[src/rtl/aes_msg_loader_if.sv]
`default_nettype none
// +----------------------------------------------------------------------------+
// | aes_msg_loader_if : word-stream input and held-block output of the loader  |
// | Rev 1.0                                                                     |
// +----------------------------------------------------------------------------+
interface aes_msg_loader_if #(
  parameter int WORD_W  = 32,
  parameter int N_WORDS = 8,
  parameter int CNT_W   = 4
);
  logic                      clear_i;
  logic [WORD_W-1:0]         data_i;
  logic                      valid_i;
  logic                      last_i;
  logic                      ready_o;
  logic                      consume_i;
  logic [WORD_W*N_WORDS-1:0] m_o;
  logic                      mvalid_o;
  logic [CNT_W-1:0]          len_o;
  logic                      short_o;

  modport slave (
    input  clear_i, data_i, valid_i, last_i, consume_i,
    output ready_o, m_o, mvalid_o, len_o, short_o
  );

  modport master (
    output clear_i, data_i, valid_i, last_i, consume_i,
    input  ready_o, m_o, mvalid_o, len_o, short_o
  );
endinterface
`default_nettype wire

[src/rtl/aes_msg_loader.sv]
`default_nettype none
// +----------------------------------------------------------------------------+
// | aes_msg_loader : packs a word stream into a zero-padded 256-bit operand    |
// | Rev 1.0                                                                     |
// +----------------------------------------------------------------------------+
module aes_msg_loader #(
  parameter int WORD_W  = 32,
  parameter int N_WORDS = 8,
  parameter int CNT_W   = 4
) (
  input  logic            clk_i,
  input  logic            rst_ni,
  aes_msg_loader_if.slave bus
);

  localparam int TOTAL_W = WORD_W * N_WORDS;
  localparam logic [CNT_W-1:0] LAST_IDX = CNT_W'(N_WORDS - 1);

  typedef enum logic [0:0] {
    S_FILL = 1'b0,
    S_FULL = 1'b1
  } state_e;

  state_e             state_q, state_d;
  logic [CNT_W-1:0]   idx_q, idx_d;
  logic [TOTAL_W-1:0] m_q, m_d;
  logic [CNT_W-1:0]   len_q, len_d;
  logic               short_q, short_d;

  always_comb begin
    state_d = state_q;
    idx_d   = idx_q;
    m_d     = m_q;
    len_d   = len_q;
    short_d = short_q;

    // Abort outranks everything, including a word handshake in the same cycle.
    if (bus.clear_i) begin
      state_d = S_FILL;
      idx_d   = '0;
      m_d     = '0;
      len_d   = '0;
      short_d = 1'b0;
    end else begin
      case (state_q)
        S_FILL: begin
          if (bus.valid_i) begin
            for (int k = 0; k < N_WORDS; k++) begin
              if (idx_q == CNT_W'(k)) begin
                m_d[TOTAL_W-1-k*WORD_W -: WORD_W] = bus.data_i;
              end
            end
            idx_d = idx_q + CNT_W'(1);
            if ((idx_q == LAST_IDX) || bus.last_i) begin
              state_d = S_FULL;
              len_d   = idx_q + CNT_W'(1);
              short_d = bus.last_i && (idx_q < LAST_IDX);
            end
          end
        end
        S_FULL: begin
          // Buffer is wiped on the way back so unwritten slots read as zero.
          if (bus.consume_i) begin
            state_d = S_FILL;
            idx_d   = '0;
            m_d     = '0;
            len_d   = '0;
            short_d = 1'b0;
          end
        end
        default: begin
          state_d = S_FILL;
          idx_d   = '0;
          m_d     = '0;
          len_d   = '0;
          short_d = 1'b0;
        end
      endcase
    end
  end

  always_ff @(posedge clk_i or negedge rst_ni) begin
    if (!rst_ni) begin
      state_q <= S_FILL;
      idx_q   <= '0;
      m_q     <= '0;
      len_q   <= '0;
      short_q <= 1'b0;
    end else begin
      state_q <= state_d;
      idx_q   <= idx_d;
      m_q     <= m_d;
      len_q   <= len_d;
      short_q <= short_d;
    end
  end

  assign bus.ready_o  = (state_q == S_FILL);
  assign bus.mvalid_o = (state_q == S_FULL);
  assign bus.m_o      = m_q;
  assign bus.len_o    = len_q;
  assign bus.short_o  = short_q;

endmodule
`default_nettype wire

[src/flat_wrapper.sv]
// flat-port wrapper written by rule: the top's interface ports become plain ports
module aes_msg_loader_flat 
#(
  parameter int WORD_W  = 32,
  parameter int N_WORDS = 8,
  parameter int CNT_W   = 4
)
  (clk_i, rst_ni, bus_clear_i, bus_data_i, bus_valid_i, bus_last_i, bus_consume_i, bus_ready_o, bus_m_o, bus_mvalid_o, bus_len_o, bus_short_o);
  aes_msg_loader_if #(.WORD_W(WORD_W), .N_WORDS(N_WORDS), .CNT_W(CNT_W)) bus_i ();
  input  logic clk_i;
  input  logic rst_ni;
  input wire logic [$bits(bus_i.clear_i)-1:0] bus_clear_i;
  input wire logic [$bits(bus_i.data_i)-1:0] bus_data_i;
  input wire logic [$bits(bus_i.valid_i)-1:0] bus_valid_i;
  input wire logic [$bits(bus_i.last_i)-1:0] bus_last_i;
  input wire logic [$bits(bus_i.consume_i)-1:0] bus_consume_i;
  output wire logic [$bits(bus_i.ready_o)-1:0] bus_ready_o;
  output wire logic [$bits(bus_i.m_o)-1:0] bus_m_o;
  output wire logic [$bits(bus_i.mvalid_o)-1:0] bus_mvalid_o;
  output wire logic [$bits(bus_i.len_o)-1:0] bus_len_o;
  output wire logic [$bits(bus_i.short_o)-1:0] bus_short_o;
  assign bus_i.clear_i = bus_clear_i;
  assign bus_i.data_i = bus_data_i;
  assign bus_i.valid_i = bus_valid_i;
  assign bus_i.last_i = bus_last_i;
  assign bus_i.consume_i = bus_consume_i;
  assign bus_ready_o = bus_i.ready_o;
  assign bus_m_o = bus_i.m_o;
  assign bus_mvalid_o = bus_i.mvalid_o;
  assign bus_len_o = bus_i.len_o;
  assign bus_short_o = bus_i.short_o;
  aes_msg_loader #(.WORD_W(WORD_W), .N_WORDS(N_WORDS), .CNT_W(CNT_W)) u_core (.clk_i(clk_i), .rst_ni(rst_ni), .bus(bus_i));
endmodule
[config.mk]
export PLATFORM = asap7
export DESIGN_NAME = aes_msg_loader_flat
export DESIGN_NICKNAME = d
export VERILOG_FILES = /design/src/rtl/aes_msg_loader_if.sv /design/src/rtl/aes_msg_loader.sv /design/src/flat_wrapper.sv
export SDC_FILE = /design/constraint.sdc
export NUM_CORES = 1
export LEC_CHECK = 0
export BUFFER_PORTS_ARGS = -buffer_cell BUFx2_ASAP7_75t_R
export CAP_MARGIN = 20
export CELL_PAD_IN_SITES_DETAIL_PLACEMENT = 1
export CELL_PAD_IN_SITES_GLOBAL_PLACEMENT = 2
export CORE_ASPECT_RATIO = 0.75
export CORE_MARGIN = 1.5
export CORE_UTILIZATION = 37
export CORNER = BC
export DETAILED_ROUTE_END_ITERATION = 10
export GPL_ROUTABILITY_DRIVEN = 0
export GPL_TIMING_DRIVEN = 1
export PLACE_DENSITY_LB_ADDON = 0.15
export SLEW_MARGIN = 0
export SYNTH_ARGS = -nofsm -noshare
export SYNTH_HDL_FRONTEND = slang
export SYNTH_SLANG_ARGS = --single-unit
export TNS_END_PERCENT = 10
[constraint.sdc]
# times in ps, capacitances in fF
create_clock -name clk_i -period 300 [get_ports clk_i]
set_clock_uncertainty 10 [all_clocks]
set_input_delay 60 -clock clk_i [delete_from_list [all_inputs] [get_ports clk_i]]
set_output_delay 60 -clock clk_i [all_outputs]
set_load 1 [all_outputs]
## After elaboration in Yosys (flattened, before gate mapping)

Cells that the tools add are included.

- Muxes and demuxes: 30
- Bitwise gates (word level): 1
- Equal/unequal tests: 18
- $lt $le $gt $ge: 1
- Add/sub/neg operators: 1
- Reductions and logical operators: 13

Operators by type and width:

| kind | number |
|---|---|
| $mux 256 | 3 |
| $pmux 256 s2 | 1 |
| $mux 32 | 8 |
| $ne 3x2->1 const B | 9 |
| $reduce_and 3->1 | 9 |
| $mux 4 | 6 |
| $eq 4x3->1 const B | 4 |
| $pmux 4 s2 | 2 |
| $eq 4x2->1 const B | 2 |
| $mux 1 | 8 |
| $ne 3x3->1 const B | 2 |
| $add 4x1->4 const B | 1 |
| $eq 4x1->1 const B | 1 |
| $logic_not 4->1 | 1 |
| $lt 4x3->1 const B | 1 |
| $pmux 1 s2 | 2 |
| $reduce_and 2->1 | 1 |
| $logic_and 1x1->1 | 1 |
| $logic_or 1x1->1 | 1 |
| $not 1->1 | 1 |

- Bits of input ports: 38
- Flip-flop bits (word level): 266
- Word-level logic and storage cells: 76

## Longest topological paths before layout

- Word-level depth: 6
- Gate-level depth with buffers: 7
- Gate-level depth less buffers: 4

## Worst setup path before layout

Ideal clock, no wire load.

- Path type: input to register
- From: in bus_clear_i
- To: reg u_core.m_q[100] (netlist: u_core.bus.m_o[100])
- Setup time: 15.3 ps
- Data arrival time: 208.1 ps
- Required time: 274.7 ps
- Slack: 66.6 ps
- Stages: 7
- Cells stage by stage: BUFx2 -> INVx1 -> AND2x2 -> BUFx2 -> AOI21x1 -> BUFx2 -> OAI21x1

- Cells in the longest elaborated chain, start to end: 2

RTL lines:

| what | line | source |
|---|---|---|
| from (decl) | flat_wrapper.sv:12 | `input wire logic [$bits(bus_i.clear_i)-1:0] bus_clear_i;` |
| $ne 3x2->1 (no source line) or $ne 3x3->1 (tied branches) | n/a |  |
| $reduce_and 3->1 (no source line) | n/a |  |
| to (signal assigned) | aes_msg_loader.sv:92 | `m_q <= m_d;` |
| to (decl) | aes_msg_loader.sv:26 | `logic [TOTAL_W-1:0] m_q, m_d;` |

Parallel ways exist; a longest one is shown, timed or not.
A chain may end at the register's enable or synchronous reset.

## Final worst setup path

- From: reg u_core.state_q (netlist: u_core.bus.mvalid_o)
- To: reg u_core.m_q[184] (netlist: u_core.bus.m_o[184])

- Cells in the longest elaborated chain, start to end: 3

RTL lines:

| what | line | source |
|---|---|---|
| from (decl) | aes_msg_loader.sv:24 | `state_e state_q, state_d;` |
| from (signal assigned) | aes_msg_loader.sv:90 | `state_q <= state_d;` |
| $not 1->1 | aes_msg_loader.sv:45 | `case (state_q)` |
| $ne 3x2->1 (no source line), or another cell as far along | n/a |  |
| $reduce_and 3->1 (no source line) or $mux 256 (tied branches) | n/a |  |

Parallel ways exist; a longest one is shown, timed or not.

==> metrics.txt <==
number of buffers inserted by hold repair at cts=3; overall global routing resource usage=10.1%; cell accounting for the most synthesized area=DFFASRHQNx1_ASAP7_75t_R; Max stage delay cell, worst path=DFFASRHQNx1_ASAP7_75t_R; final routed wirelength across all metal layers=5.58 mm; final total power=between 2000 and 3000 uW; number of pins with negative max-slew slack in the final report=0; IO Pins=about 300; Worst-Margin Slew=about 160 ps; Post-route DRC=0; Worst Setup Start Kind=register; most common flop cell mapped by yosys=DFFASRHQNx1_ASAP7_75t_R; synthesis-to-layout area growth=22.8%; Die Outline Area=~640 um^2; GR Util M4=2.96%; library cells used by synthesis=23; Tcrit/Tclk final=97.7%; timing-limited maximum frequency=about 3400 MHz; crit-path leading delay family=buffers and inverters; cell with the most instances after synthesis=INVx1_ASAP7_75t_R; result of the run=complete, no violations; Cell Pwr Density=between 10000 and 15000 nW/um^2; number of fillers in the final layout=3269; share of post-route cells with drive strength above 1=approximately a fifth; core outline area=roughly 500 um^2; count of warnings emitted by yosys=1; Die Y-Extent=roughly 22 um; post-CTS resize count=0; count of routing violations after the opening detailed-route iteration=550; shortest clock period the worst path allows after layout=roughly 290 ps; share of synthesized area occupied by flip-flops and latches=between 50% and 60%; Pre-antenna DRT Iters=4; Final Hold Viols=0; remaining number of nets flagged by the antenna check after routing=0; clock tree from TritonCTS=built; Horiz. Die Dim=roughly 29 um; number of buffers and inverters on the critical path=3; required time of the critical path=between 300 and 400 ps; Post CTS Setup Buffer Count=0; average size of a mapped cell=around 0.15 um^2; Setup violations, final=0; maximum count of clock buffers along a single path=3; number of global-route vias before repair=13080; wire length of the first global-routing pass=8.26 mm; Cells after Synth=between 1000 and 1500; number of diodes=0; H-tree level count=1; M2 demand-to-capacity share in global routing=26.3%; number of sinks handled by clock tree synthesis=approximately 270; ys async rst share=100%; initial core utilization=37.4%; kind of path behind the tightest hold check=in -> reg; synthesized area=between 150 and 200 um^2; leading cell types by count after synthesis=298 x INVx1_ASAP7_75t_R, 266 x DFFASRHQNx1_ASAP7_75t_R, 226 x OAI21x1_ASAP7_75t_R, 162 x OR4x1_ASAP7_75t_R, 109 x BUFx2_ASAP7_75t_R; series of cell instances along the critical path=INVx2 -> AOI211x1 -> BUFx6f -> BUFx6f -> OR4x1 -> OAI21x1; clock slew at the register clock pins of the worst setup and hold paths=about 20 ps; number of buffers inserted during clock tree synthesis=16; pin count of the biggest net entering global routing=72; number of maximum-capacitance constraint violations=0; CP Max Fanout=55; setup repair after global routing missed its margin=no; Clk Latency, worst-skew pair=67 ps; library cell used as clock root buffer=BUFx8_ASAP7_75t_R; via-per-instance ratio=7.34; global-route track usage on M3=about a fifth; Max-Slew Margin vs Limit=49.1%; total leakage power=roughly 0.1 uW; fraction of post-synthesis cell area in the top cell type by area=54.8%; CP Data Arrival Time=332 ps; number of rows in the core area=slightly above 70; leftover overflow at the end of global routing=0; top area cells in the synthesized netlist=DFFASRHQNx1_ASAP7_75t_R 55%, OAI21x1_ASAP7_75t_R 14%, OR4x1_ASAP7_75t_R 9.0%; post-route non-filler standard cell count=between 1500 and 2000; half-perimeter wire length of the detailed placement result=between 4 and 5 mm; Max VDD drop=6150 uV; via count=14489; average wire per standard cell=~2.8 um; number of cells after detailed placement=1943; # port buffers=300; slowest cell delay on critical path=between 60 and 70 ps; busiest layer in global routing=M2; TNS Setup=0 ps; category of the critical setup timing path=reg -> reg; Critical Path Sink Type=register; nets@finish=about 1800; most frequent cell on the critical path=BUFx6f_ASAP7_75t_R; flip-flop and latch count after synthesis=266
[layer usage]
metal | wire [um] | vias to the layer above
M1 | - | 4957
M2 | 2360 | 8383
M3 | 2540 | 940
M4 | 515 | 209
M5 | 169 | 0
M6 | 0 | 0
M7 | 0 | -
[logic make-up (layout without fill, tap and decap cells)]
family | after synthesis | in the layout | share of synthesized area [%]
buffers and inverters | 408 | 670 | 11.4
other | 1 | 266 | 0.0238
AOI/OAI and AO/OA | 278 | 278 | 17.1
and+or+nand+nor | 312 | 312 | 16.4
xor gates and xnor gates | 3 | 3 | 0.261
DFF | 266 | 266 | 54.8
[per-stage QoR]
step / worst slack [ps] / hold slack (ps) / utilization, % / cell area [um^2]
finish: 6.99 / 4.33 / 45.9 / 226
detailed placement: 39.3 / 28.0 / 44.5 / 219
floorplan: 66.6 / 26.9 / - / 196
global placement: 44.5 / 27.8 / 44.5 / 219
global route: 13.8 / 0.658 / 45.9 / 226
CTS: 35.1 / 2.48 / 45.9 / 226
[power by group]
group | internal (uW) | switching (uW) | total [uW]
logic | 215 | 400 | 616
clock network | 562 | 504 | 1070
registers | 951 | 70.4 | 1020
[sequential cells by signal (all words and copies together) (netlist names)]
signal               flops
u_core.idx_q             4
u_core.bus.len_o         4
u_core.bus.m_o         256
u_core.bus.short_o       1
u_core.bus.mvalid_o      1
[worst reg2reg max path, delay by kind of cell (launching register included)]
| kind | cells | stage delay, ps |
|---|---|---|
| buf+inv | 3 | 90 |
| compound gates | 2 | 32 |
| simple gates | 1 | 78 |
| flops | 1 | 64 |
[path summary, 6_finish.rpt]
| kind | from | end | slack, ps | cells after the start |
|---|---|---|---|---|
| max in group asynchronous | rst_ni | u_core.bus.m_o[204]$_DFFE_PN0P_ | 171 | 4 |
| worst min-delay path | bus_data_i[17] | u_core.bus.m_o[241]$_DFFE_PN0P_ | 4 | 3 |
| worst max register to register | u_core.bus.mvalid_o$_DFF_PN0_ | u_core.bus.m_o[184]$_DFFE_PN0P_ | 7 | 6 |
| worst min register to register | u_core.bus.m_o[3]$_DFFE_PN0P_ | u_core.bus.m_o[3]$_DFFE_PN0P_ | 28 | 1 |
| worst max-delay path | u_core.bus.mvalid_o$_DFF_PN0_ | u_core.bus.m_o[184]$_DFFE_PN0P_ | 7 | 6 |
| min in group asynchronous | rst_ni | u_core.bus.m_o[253]$_DFFE_PN0P_ | 11 | 3 |
[placed cells by master, fill, tap and decap left out, drive strengths merged]
cell type  netlist  final
NOR3             1      1
AO21            40     40
XNOR2            1      1
OR2              1      1
BUF            109    366
AO211            1      1
AO32             3      3
CKINVDC          0      1
DFFASRHQN      266    266
XOR2             2      2
NOR2             4      4
AOI21            5      5
OAI21          226    226
AND4            35     35
AND2             4      4
OR4            162    162
OA211            1      1
AND3             3      3
NAND2            3      3
OR3             99     99
AOI211           2      2
TIEHI            1    266
INV            299    303
[cell type report]
class	instances	area, um^2	area share [%]
tap	178	5.19	2.30
timing repair buffer	344	26.5	11.7
clock inverter	5	0.729	0.322
clock buffer	22	5.86	2.59
tie	266	11.6	5.14
multi-input combinational	593	62.3	27.5
inverter	299	13.1	5.79
sequential	266	101	44.6
No activity file was read; power rests on OpenSTA's default activity.
